## src/rtl/sync_fifo_pkg.sv

```systemverilog
// Shared helpers for sync_fifo: default sizes, pointer/count width helpers and pointer wrap.
package sync_fifo_pkg;

  typedef int unsigned idx_t;

  localparam idx_t DEFAULT_DEPTH = 8;
  localparam idx_t DEFAULT_WIDTH = 8;

  // Address width for a DEPTH-entry array.
  function automatic idx_t ptr_width(idx_t depth);
    return idx_t'($clog2(depth));
  endfunction

  // Width able to hold the values 0..DEPTH.
  function automatic idx_t cnt_width(idx_t depth);
    return idx_t'($clog2(depth + 1));
  endfunction

  // DEPTH need not be a power of two, so the pointer wraps explicitly.
  function automatic idx_t ptr_next(idx_t ptr, idx_t depth);
    return (ptr == depth - 1) ? idx_t'(0) : ptr + 1;
  endfunction

endpackage

```

## src/rtl/sync_fifo_mem.sv

```systemverilog
// DEPTH x WIDTH register array with a synchronous write port and an asynchronous read port.
module sync_fifo_mem
  import sync_fifo_pkg::*;
#(
  parameter idx_t DEPTH = DEFAULT_DEPTH,
  parameter idx_t WIDTH = DEFAULT_WIDTH,
  localparam idx_t ADDR_W = ptr_width(DEPTH)
) (
  input  logic              clk,
  input  logic              we_i,
  input  logic [ADDR_W-1:0] waddr_i,
  input  logic [WIDTH-1:0]  wdata_i,
  input  logic [ADDR_W-1:0] raddr_i,
  output logic [WIDTH-1:0]  rdata_o
);

  logic [WIDTH-1:0] mem_q [DEPTH];

  // NOTE: the array has no reset; validity is tracked by the pointers and count, so clearing
  // it would only cost a reset net per bit and block mapping to plain flops or LUT RAM.
  always_ff @(posedge clk) begin
    if (we_i) begin
      mem_q[waddr_i] <= wdata_i;
    end
  end

  assign rdata_o = mem_q[raddr_i];

endmodule

```

## src/rtl/sync_fifo.sv

```systemverilog
// Single-clock first-word-fall-through FIFO; the head entry is always visible on read_data.
// Define SYNC_FIFO_LEVEL_EN to expose the fill count on an extra `level` output.
module sync_fifo
  import sync_fifo_pkg::*;
#(
  parameter idx_t DEPTH = DEFAULT_DEPTH,
  parameter idx_t WIDTH = DEFAULT_WIDTH,
  localparam idx_t PTR_W = ptr_width(DEPTH),
  localparam idx_t CNT_W = cnt_width(DEPTH)
) (
  input  logic             clk,
  input  logic             reset,
  input  logic             write,
  input  logic             read,
  input  logic [WIDTH-1:0] write_data,
  output logic             full,
  output logic             empty,
`ifdef SYNC_FIFO_LEVEL_EN
  output logic [CNT_W-1:0] level,
`endif
  output logic [WIDTH-1:0] read_data
);

  logic [PTR_W-1:0] wr_ptr_q, wr_ptr_d;
  logic [PTR_W-1:0] rd_ptr_q, rd_ptr_d;
  logic [CNT_W-1:0] count_q, count_d;
  logic             wr_accept;
  logic             rd_accept;

  assign full  = (count_q == CNT_W'(DEPTH));
  assign empty = (count_q == '0);

  // A write while full is still taken when a read frees the head slot at the same edge.
  assign wr_accept = write && (!full || read);
  assign rd_accept = read && !empty;

`ifdef SYNC_FIFO_LEVEL_EN
  assign level = count_q;
`endif

  // NOTE: every next-state signal gets its hold value first, so no path leaves it unassigned
  // and no latch is inferred; blocking assignments are correct here because this is pure logic.
  always_comb begin
    wr_ptr_d = wr_ptr_q;
    rd_ptr_d = rd_ptr_q;
    count_d  = count_q;
    if (wr_accept) begin
      wr_ptr_d = PTR_W'(ptr_next(idx_t'(wr_ptr_q), DEPTH));
    end
    if (rd_accept) begin
      rd_ptr_d = PTR_W'(ptr_next(idx_t'(rd_ptr_q), DEPTH));
    end
    unique case ({wr_accept, rd_accept})
      2'b10:   count_d = count_q + CNT_W'(1);
      2'b01:   count_d = count_q - CNT_W'(1);
      default: count_d = count_q;
    endcase
  end

  // NOTE: state registers use non-blocking assignments so every flop samples pre-edge values.
  always_ff @(posedge clk) begin
    if (reset) begin
      wr_ptr_q <= '0;
      rd_ptr_q <= '0;
      count_q  <= '0;
    end else begin
      wr_ptr_q <= wr_ptr_d;
      rd_ptr_q <= rd_ptr_d;
      count_q  <= count_d;
    end
  end

  sync_fifo_mem #(
    .DEPTH (DEPTH),
    .WIDTH (WIDTH)
  ) u_mem (
    .clk     (clk),
    .we_i    (wr_accept),
    .waddr_i (wr_ptr_q),
    .wdata_i (write_data),
    .raddr_i (rd_ptr_q),
    .rdata_o (read_data)
  );

endmodule

```

## config.mk

```make
export PLATFORM = ihp-sg13g2
export DESIGN_NAME = sync_fifo
export DESIGN_NICKNAME = d
export VERILOG_FILES = /design/src/rtl/sync_fifo_pkg.sv /design/src/rtl/sync_fifo_mem.sv /design/src/rtl/sync_fifo.sv
export SDC_FILE = /design/constraint.sdc
export NUM_CORES = 1
export LEC_CHECK = 0
export CORE_MARGIN = 20
export CORE_UTILIZATION = 35
export CTS_CLUSTER_SIZE = 7
export DETAILED_ROUTE_END_ITERATION = 16
export DONT_BUFFER_PORTS = 1
export GPL_TIMING_DRIVEN = 0
export SLEW_MARGIN = 20
export SYNTH_ARGS = -nofsm -noshare
export SYNTH_HDL_FRONTEND = slang
export SYNTH_HIERARCHICAL = 1
export SYNTH_SLANG_ARGS = --single-unit
```

## constraint.sdc

```tcl
create_clock -name clk -period 1.2 [get_ports clk]
set_input_delay 0.12 -clock clk [delete_from_list [all_inputs] [get_ports clk]]
set_output_delay 0.12 -clock clk [all_outputs]
set_load 0.02 [all_outputs]
```

# After elaboration in Yosys (flattened, before gate mapping)
# Memories as Yosys holds them, arrays and structs flattened. A register that Yosys moved wholly into a read port is not among the register bits.
# Cells that the tools add are included.
# word_totals
reg_bits,10
mem_bits_rw,64
inputBits,12
out_inout_bits,10
memories,1
# memory_table
name,words,width,read_ports,rd_ports_with_merged_regs,write_ports,line,source
u_mem.mem_q,8,8,1,1,1,sync_fifo_mem.sv:17,logic [WIDTH-1:0] mem_q [DEPTH];
# classes
n_addsub,4
n_eq_ne,5
muxes,7
n_reduce_logical,7
# ops
cell,count
two-way mux 3 bit,4
case mux 4 bit (2 select lines),1
adder 3 x 1 -> 3 bit (second input constant),2
equality test 3 bit (second input constant),2
adder 4 x 1 -> 4 bit (second input constant),1
equality test 4 bit (second input constant),1
logical NOT 4 bit,1
subtractor 4 x 1 -> 4 bit (second input constant),1
equality test 2 x 1 -> 1 bit (second input constant),1
equality test 2 bit (second input constant),1
logical AND 1 bit,2
logical NOT 1 bit,2
two-way mux 1 bit,2
nonzero test 2 bit,1
logical OR 1 bit,1

# Depth between registers and ports, before layout
# Gate-level depths: netlist of the first run.
# logic_depth
ltp_word,6
ltp_mapped,7
mapped_depth_nobuf,5

# By module
# Netlist of the first run, hierarchy kept.
# by_module_without_submodules
module,instances,cells_each,area_each_um2
sync_fifo_mem,1,175,5370.6
sync_fifo,1,68,1094.1

# Worst setup path before layout of the first run
# No wires, ideal clock.
# synth_path
path_type,reg-to-reg
start,reg count_q[0]
end,mem u_mem/mem_q[1][0] (netlist name)
t_arrival_ns,1.006
path_slack_ns,0.072
stages_incl_launch_ff,8
n_path_buf,2
period_less_slack_ns,1.128
path_cell_list,dfrbpq_1 buf_8 nor3_2 a21oi_1 nand2_2 nand2b_1 buf_2 mux2_1
# synth_via
elab_chain_cells,6
# synth_lines
element,line,source
start: declaration,sync_fifo.sv:26,"logic [CNT_W-1:0] count_q, count_d;"
start signal: assignment,sync_fifo.sv:69,count_q <= count_d;
equality test 4 bit,sync_fifo.sv:30,assign full = (count_q == CNT_W'(DEPTH));
logical NOT 1 bit,sync_fifo.sv:34,assign wr_accept = write && (!full || read);
logical OR 1 bit,sync_fifo.sv:34,
logical AND 1 bit,sync_fifo.sv:34,
net wr_accept,sync_fifo.sv:27,logic wr_accept;
two-way mux 1 bit,sync_fifo_mem.sv:22,if (we_i) begin
two-way mux 1 bit (not written as such),sync_fifo_mem.sv:23,mem_q[waddr_i] <= wdata_i;
end: declaration,sync_fifo_mem.sv:17,
# The timed path passes the listed nets, and every way through them passes these cells.

==> run summary, run 1 <==
The largest single stage delay on the critical path is 0.23 ns. Before CTS, the worst setup slack after placement is -0.3174 ns. The Metal2 track demand over resource in global routing is 12.76%. The most heavily used metal layer in global routing is Metal2. The worst hold path terminates at wr_ptr_q[1].

The routed design could run at a clock period as short as 1.254 ns. The synthesized design spends more area on one cell type than any other, namely dfrbpq_1. The total I/O pin count came out at 22.

The number of levels in the clock H-tree came out at 4. The instance count after placement with tap cells included came out at 319. For this design, the sink count on the clock tree is 74. The fraction of Metal4 tracks used by global routing came out at 0%.

The number of buffers and inverters on the critical path is 2. For this run, the leading register cell type out of synthesis is dfrbpq_1. The min-delay analysis places its worst path in the category primary input to register. Sequential cells were found to cover 56.08% of the synthesized design area. By area the synthesized netlist is led by dfrbpq_1 56%, mux2_1 20%, mux4_1 9.4%.

The starting density of the core came out at 36.10%. The final count of hold timing violations came out at 0. The initial antenna violation count came out at 0. The startpoint identified for the worst register-to-register timing path is count_q[1].

After layout, the worst setup slack is -0.05394 ns. The register-to-register path setup slack came out at 0.11 ns. Synthesis handed over a netlist of 243 instances.

The global placement routability congestion is 0.4783. Total power for the finished layout comes to 6.582 mW. The clock passes through at most 2 buffers. The number of different library cells used by synthesis comes to 33. The synthesized netlist occupies a cell area of 6465 um^2. The fraction of layout cells with a size suffix above 1 came out at 18.58%. The area of the die came out at 30940 um^2. The worst setup path is captured at an output pin. The post-CTS clock slew at the launch and capture registers of the worst setup and hold paths came out at 0.03 ns.

The area share of the largest cell type after synthesis is 56.08%. The transition time of the tightest slew-check pin came out at 0.3742 ns. After detailed routing, the number of remaining DRC violations is 0. The pin count of the biggest net entering global routing came out at 17. Walking the worst path, the cells encountered are buf_2 -> buf_8 -> mux4_1 -> mux2_2. The worst slew margin relative to its limit came out at 85.08%.

By area, the combinational part of the netlist is dominated by multiplexers. The maximum fanout encountered on the critical timing path came out at 3. Detailed routing inserted a total of 2116 vias.

In this run the clock root is driven by a buf_4. The critical path launch point type is a register. The worst IR drop on VDD is 11.85 mV. The HPWL after detailed placement is 6874 um. The number of buffers inserted by port buffering is 0. The die is 175.9 um tall.

For the final database, setup skew stands at 0.005167 ns. In the global route stage, overall resource usage came out at 5.012%. The final reports fail on fanout limit, setup timing.

STA puts the critical path data arrival time at 1.13 ns. The number of cells on the worst reg-to-reg path came out at 6. Setup repair after global routing could not meet its margin everywhere. The startpoint of the tightest hold check path is read. The finished layout holds 366 standard cells, fillers aside. The Metal3 routing resource usage after global routing came out at 7.857%. After Yosys synthesis, XOR and XNOR cells account for 1.572% of the synthesized area.

The total routed wirelength is 10540 um. The flow ran to the end, but the final reports show violations. After layout, the worst path uses 104.5% of the clock period. The first-iteration detailed-routing DRC count came out at 56. The reg-to-reg critical path endpoint is u_mem/mem_q[2][2]. The static leakage is 682.4 nW. The area added between synthesis and finish came out at 23.29%.

The leftover overflow at the end of global routing came out at 0. Averaged over all synthesized cells, the footprint is 26.60 um^2. The number of max-fanout violations in the final report came to 1. The number of antenna diodes in the final layout is 0.

The number of setup violations in the final report is 8. The post-synthesis simple-gate area fraction is 7.073%. The worst hold path cell count came out at 4. In the synthesized netlist, mux cells make up 29.92% of the area. The endpoint required time on the critical path came out at 1.08 ns. The later pin in the worst-skew pair is clocked with a latency of 0.33 ns. The classification of the worst setup path is register to output pin. From left edge to right edge, the die measures 175.9 um.

TritonCTS built the clock tree. The yosys synthesis warning count came out at 4. Among all stages on the critical path, the largest delay is contributed by dfrbpq_2. The via count of the first global-routing pass is 2350. Power spread over the standard cell area amounts to 825.8 nW/um^2. The first global-routing pass estimated 16780 um of wire. The number of nets in the final layout is 374. Clock tree synthesis inserted a total of 17 buffers.

The row count is 35. The total negative slack for setup checks is -0.3840 ns. The compound-gate portion of the synthesized area came out at 2.161%. The remaining number of nets flagged by the antenna check after routing is 0. The first detailed-routing pass took 4 iterations. The number of maximum-capacitance violations came out at 0.

The register bit count reported by yosys came out at 74. The count of inserted tapcells came out at 0. Static timing analysis puts the maximum clock frequency at 797.5 MHz.

The vias per cell is 5.781. The final number of max-transition violations came out at 0. The total area inside the core boundary comes to 17910 um^2.

The post-detailed-route wirelength per cell came out at 28.80 um. The category of cells accounting for the largest share of critical-path delay is multiplexers.
timing repair:
item / 4_1_cts / 5_1_grt
setup buffers: 14 / 1
endpoints found under the hold margin: 71 / 0
setup endpoints to repair: 76 / 38
resized for setup: 28 / 10
hold buffers: 11 / 0
pin swaps: 7 / 2
cell usage after synthesis (2+ instances only):
library cell and count:
mux2_1 73, a21o_1 2, nand2b_1 3, and2_1 4
nand2_1 3, nand3_1 2, nand2b_2 4, or2_1 2
nor2_1 11, buf_1 2, o21ai_1 3, mux4_1 16
nor2_2 5, a21oi_1 8, dfrbpq_1 74, xnor2_1 6
buf_8 4, buf_2 2, nor2b_1 4, tiehi 2
logic make-up (layout without fill, tap and decap cells):
group                     Yosys count  count (layout)
and+or+nand+nor                    46              46
DFF                                74              74
AOI/OAI and AO/OA                  14              14
muxes                              89              89
buffers and inverters              11              62
other                               2              74
xor gates and xnor gates            7               7
state kept, by name, indices dropped and copies added, names as in the netlist:
| signal | flops |
|---|---|
| wr_ptr_q | 3 |
| u_mem/mem_q | 64 |
| rd_ptr_q | 3 |
| count_q | 4 |
layout make-up:
type                    instances  area (um^2)
plain buffers                   8        170.6
multi-input cells             156         2664
fillers                       995         9937
tie cells                      74        537.1
clock buffers                  17        391.9
repair buffers                 30        537.1
flip-flops and latches         74         3632
inverters                       1        5.443
clock inverters                 6        32.66
cell usage in the layout (no fill, tap or decap), types with 4 or more instances in the layout:
cell type      synthesis  routed
nor2_2                 5       5
dfrbpq_2               0       4
dfrbpq_1              74      70
a21oi_1                8       6
mux2_2                 0       8
xnor2_1                6       6
nand2b_2               4       4
mux4_1                16      16
tiehi                  2      74
buf_2                  2       5
inv_1                  1       7
nor2_1                11      11
buf_4                  1       5
buf_1                  2       4
dlygate4sd3_1          0      11
buf_8                  4      27
mux2_1                73      65
worst register-to-register path, delay by kind of cell (launching register included):
kind / cells / stage delay, ns
flops: 1 / 0.28
simple gates: 3 / 0.27
mux: 1 / 0.18
buf+inv: 1 / 0.13
compound gates: 1 / 0.12
how the worst max path moves through the flow:
stage                     slack [ns]                 to   startpoint  cells past startpoint
after detailed placement       -0.32  u_mem/mem_q[6][6]   count_q[0]                      7
after global placement         -0.13  u_mem/mem_q[3][0]   count_q[1]                      5
after CTS                      -0.10       read_data[6]  rd_ptr_q[2]                      5
final                          -0.05       read_data[1]  rd_ptr_q[2]                      4
after floorplan                 0.07  u_mem/mem_q[1][0]   count_q[0]                      7
after global routing           -0.13       read_data[6]  rd_ptr_q[2]                      4
power by group:
group / total, mW / internal, mW / switching (mW)
Combinational: 0.800 / 0.500 / 0.301
Clock: 1.69 / 1.02 / 0.672
Sequential: 4.09 / 3.94 / 0.155
stage by stage:
stage                     hold WS (ns)  cell area [um^2]  util (%)
after CTS                      0.02880              7938     44.33
final                          0.04917              7971     44.51
after global placement          0.2536              6987     39.02
after detailed placement        0.2536              7016     39.18
after global routing           0.04204              7971     44.51
after floorplan                 0.2492              6987         -
metal layers:
layer	vias to the layer above	wire, um
Metal2	957	5936
Metal4	2	88
Metal5	-	3
Metal3	25	4510
Metal1	1132	-
Note: power is estimated with default switching activity, not from simulation.
==> run 2: changes to the inputs <==
ABC_AREA = 1   (was not set)
CORE_UTILIZATION = 28   (was 35)
SLEW_MARGIN = not set   (was 20)
==> run summary, run 2 <==
The most used flip-flop cell after synthesis is dfrbpq_1. The synthesized area came to 7098 um^2 (+9.8%). The time the final worst path needs with I/O delays and setup came out at 1.213 ns (-0.04110 ns). The most frequently used cell type in the post-synthesis netlist is nand2_1.

The instance count after placement with tap cells included came out at 588 (+84%). The HPWL after detailed placement is 10330 um (+50%). u_mem/mem_q holds more flip-flops than any other register. The most heavily used metal layer in global routing is Metal2.

The endpoint arrival time on the critical path came out at 1.09 ns (-0.04 ns). The deepest clock path buffer count is 2 (unchanged). The transition time of the tightest slew-check pin came out at 0.2094 ns (-0.1648 ns). The cell count after synthesis is 499 (+110%).

The Metal3 routing resource usage after global routing is 7.619% (-0.24 points). The number of buffers inserted by port buffering is 0 (unchanged). The row count came out at 41 (+17%). The tree is rooted in a buf_8.

The initial antenna violation count is 0 (unchanged). The filler-free cell count of the finished design came to 653 (+78%). The total power after layout is 8.524 mW (+29%). The multiplexer fraction of the synthesized cell area is 0% (-30 points). The horizontal die dimension was 199.2 um (+13%). The largest total area in the synthesized netlist belongs to dfrbpq_1. In the final layout, the registers with the most flip-flops are u_mem/mem_q x64, count_q x4. The leftover overflow at the end of global routing is 0 (unchanged). The final reports fail on fanout limit, setup timing. The distinct cell type count of the synthesized netlist came out at 24 (-27%). Leaving out fill and tap cells, the most frequent cell in the layout is nand2_1. The final count of hold timing violations came out at 0 (unchanged). Setup repair after global routing could not meet its margin everywhere. The type of element capturing the critical path is an output pin. The final number of max-transition violations came out at 0 (unchanged). The static leakage is 1005 nW (+47%). The via count of the first global-routing pass was 3262 (+39%). The pin count of the biggest net entering global routing came out at 17 (unchanged). The global placement routability congestion came out at 0.4580 (-4.2%).

The worst setup skew after layout came out at 0.008057 ns (+0.002890 ns). STA classifies the critical path startpoint as a register. The worst-skew pair later-pin latency is 0.30 ns (-0.03 ns).

The highest clock rate is 824.5 MHz (+3.4%). The number of nets in the final layout is 661 (+77%). The maximum fanout encountered on the critical timing path came out at 8 (+5). The area of the placeable core is 24620 um^2 (+37%). The power density over the cells is 872.2 nW/um^2 (+5.6%). The post-synthesis simple-gate area fraction is 28.53% (+21 points). The count of inserted tapcells is 0 (unchanged). The endpoint required time on the critical path was 1.08 ns (about the same). The part of the cycle the worst path needs is 101.1% (-3.4 points). The number of max-fanout violations in the final report came to 1 (unchanged). The classification of the worst setup path is register to output pin. The TritonCTS buffer count came out at 17 (unchanged). The vias per cell is 5.147 (-11%). The area added between synthesis and finish is 37.68%. The number of iterations in the first detailed-routing pass came to 4 (unchanged). The total inserted antenna cells came out at 0 (unchanged). The first-iteration detailed-routing DRC count is 185 (+230%). The starting density of the core is 28.83% (-7.3 points). The number of levels in the clock H-tree came out at 4 (unchanged). The commonest cells after synthesis are 144 x nand2_1, 74 x dfrbpq_1, 63 x inv_1, 51 x o21ai_1, 30 x nor2_1.

The register bit count reported by yosys is 74 (unchanged). The post-detailed-route wirelength per cell came out at 21.97 um (-24%). The xor-xnor portion of the synthesized cell area is 0.2045% (-1.4 points). The die span in y came out at 199.2 um (+13%). The Metal2 track demand over resource in global routing came out at 12.70% (-0.065 points). The detailed-route via count came out at 3361 (+59%). The clock sink total is 74 (unchanged).

The fraction of layout cells with a size suffix above 1 was 21.90% (+3.3 points). The portion of the post-synthesis area used by sequential elements came out at 51.07% (-5.0 points). After synthesis, the largest family of logic cells by area is simple AND/OR/NAND/NOR gates. The global-route usage over all layers came to 4.943% (-0.069 points). In the layout the commonest cells are 103 x nand2_1, 74 x tiehi, 69 x dfrbpq_1, 67 x inv_1, 51 x o21ai_1.

The area of the die came out at 39690 um^2 (+28%). The area share of the largest cell type after synthesis came to 51.07% (-5.0 points). The flow ran to the end, but the final reports show violations. The clock tree from TritonCTS is built. The worst slew margin relative to its limit was 91.65% (+6.6 points). The worst IR drop on VDD is 38.46 mV (+220%). The yosys synthesis warning count came to 4 (unchanged). The mean post-synth cell area came to 14.22 um^2 (-47%).

The number of maximum-capacitance violations was 0 (unchanged). The fraction of Metal4 tracks used by global routing came out at 0.03386% (+0.034 points). Yosys attributes the largest share of cell area to dfrbpq_1 51%, nand2_1 15%, o21ai_1 6.5%.

The total routed wirelength came to 14350 um (+36%). The register-to-register path setup slack is 0.01 ns (-0.10 ns). The compound-gate portion of the synthesized area came out at 10.92% (+8.8 points). The remaining number of nets flagged by the antenna check after routing came out at 0 (unchanged). The number of flip-flops in the largest register is 64 (unchanged). The worst min-delay path class is primary input to register. The number of setup violations in the final report is 4 (-4). The global-route wire length before repair is 21320 um (+27%). The post-CTS clock slew at the launch and capture registers of the worst setup and hold paths came out at 0.03 ns (about the same). The slack of the critical path was -0.01284 ns (+0.04110 ns). The total I/O pin count is 22 (unchanged).

The total DRC errors in the routed layout was 0 (unchanged).
==> run 2: kinds of logic after synthesis <==
kind of cell              count (synthesis)
xor gates and xnor gates                  1
and+or+nand+nor                         252
buffers and inverters                    87
other                                     2
AOI/OAI and AO/OA                        83
DFF                                      74
==> run 2: power by group <==
part	total, mW	internal [mW]	switching (mW)
logic	1.49	0.663	0.825
registers	4.16	3.99	0.175
clock network	2.87	2.01	0.864
total	8.52	6.66	1.86
==> run 2: worst max-delay path: stages, from the launching register on <==
cell	delay, ns
dfrbpq_2	0.19
buf_8	0.09
buf_8	0.09
buf_16	0.08
nor2_1	0.06
nor2b_1	0.04
nand2_1	0.04
nand2_1	0.05
nand2_1	0.04
nand2_2	0.11
==> run 2: worst paths after layout <==
path	from	to	cells past startpoint
worst min register to register	u_mem/mem_q[2][7]	u_mem/mem_q[2][7]	2
worst max-delay path	rd_ptr_q[2]	read_data[0]	9
worst min-delay path	write	wr_ptr_q[0]	4
worst max register to register	count_q[0]	count_q[2]	9
==> run 2: through the flow <==
step / setup WS [ns] / setup TNS, ns / area, um^2 / utilization, % / hold WS, ns
after CTS: -0.03519 / -0.1758 / 9321 / 37.85 / 0.01286
after global placement: -0.1493 / -4.721 / 7620 / 30.95 / 0.1786
after detailed placement: -0.3914 / -14.56 / 7744 / 31.45 / 0.1833
final: -0.01284 / -0.04030 / 9772 / 39.69 / 0.02118
after floorplan: 0.08606 / 0 / 7620 / - / 0.1727
after global routing: -0.09831 / -1.701 / 9772 / 39.69 / 0.009408
==> run 2: routing by layer <==
metal   wire (um)  vias to the layer above
Metal1          -                     1851
Metal2       7953                     1439
Metal3       5910                       71
Metal4        482                        0
Metal5          0                        -
==> run 2: layout make-up <==
cell class | count | area [um^2]
Inverter | 66 | 379.2
Fill cell | 1519 | 14850
Tie cell | 74 | 537.1
Multi-Input combinational cell | 336 | 2990
Timing Repair Buffer | 61 | 1038
Clock buffer | 17 | 749.3
Buffer | 19 | 411.9
Sequential cell | 74 | 3634
Clock inverter | 6 | 32.66
==> run 2: repair_timing <==
| action | in CTS | in global routing |
|---|---|---|
| resized for setup | 94 | 56 |
| setup buffers | 15 | 21 |
| endpoints found under the hold margin | 18 | 0 |
| hold buffers | 9 | 0 |
| setup endpoints to repair | 72 | 74 |
| pin swaps | 21 | 22 |
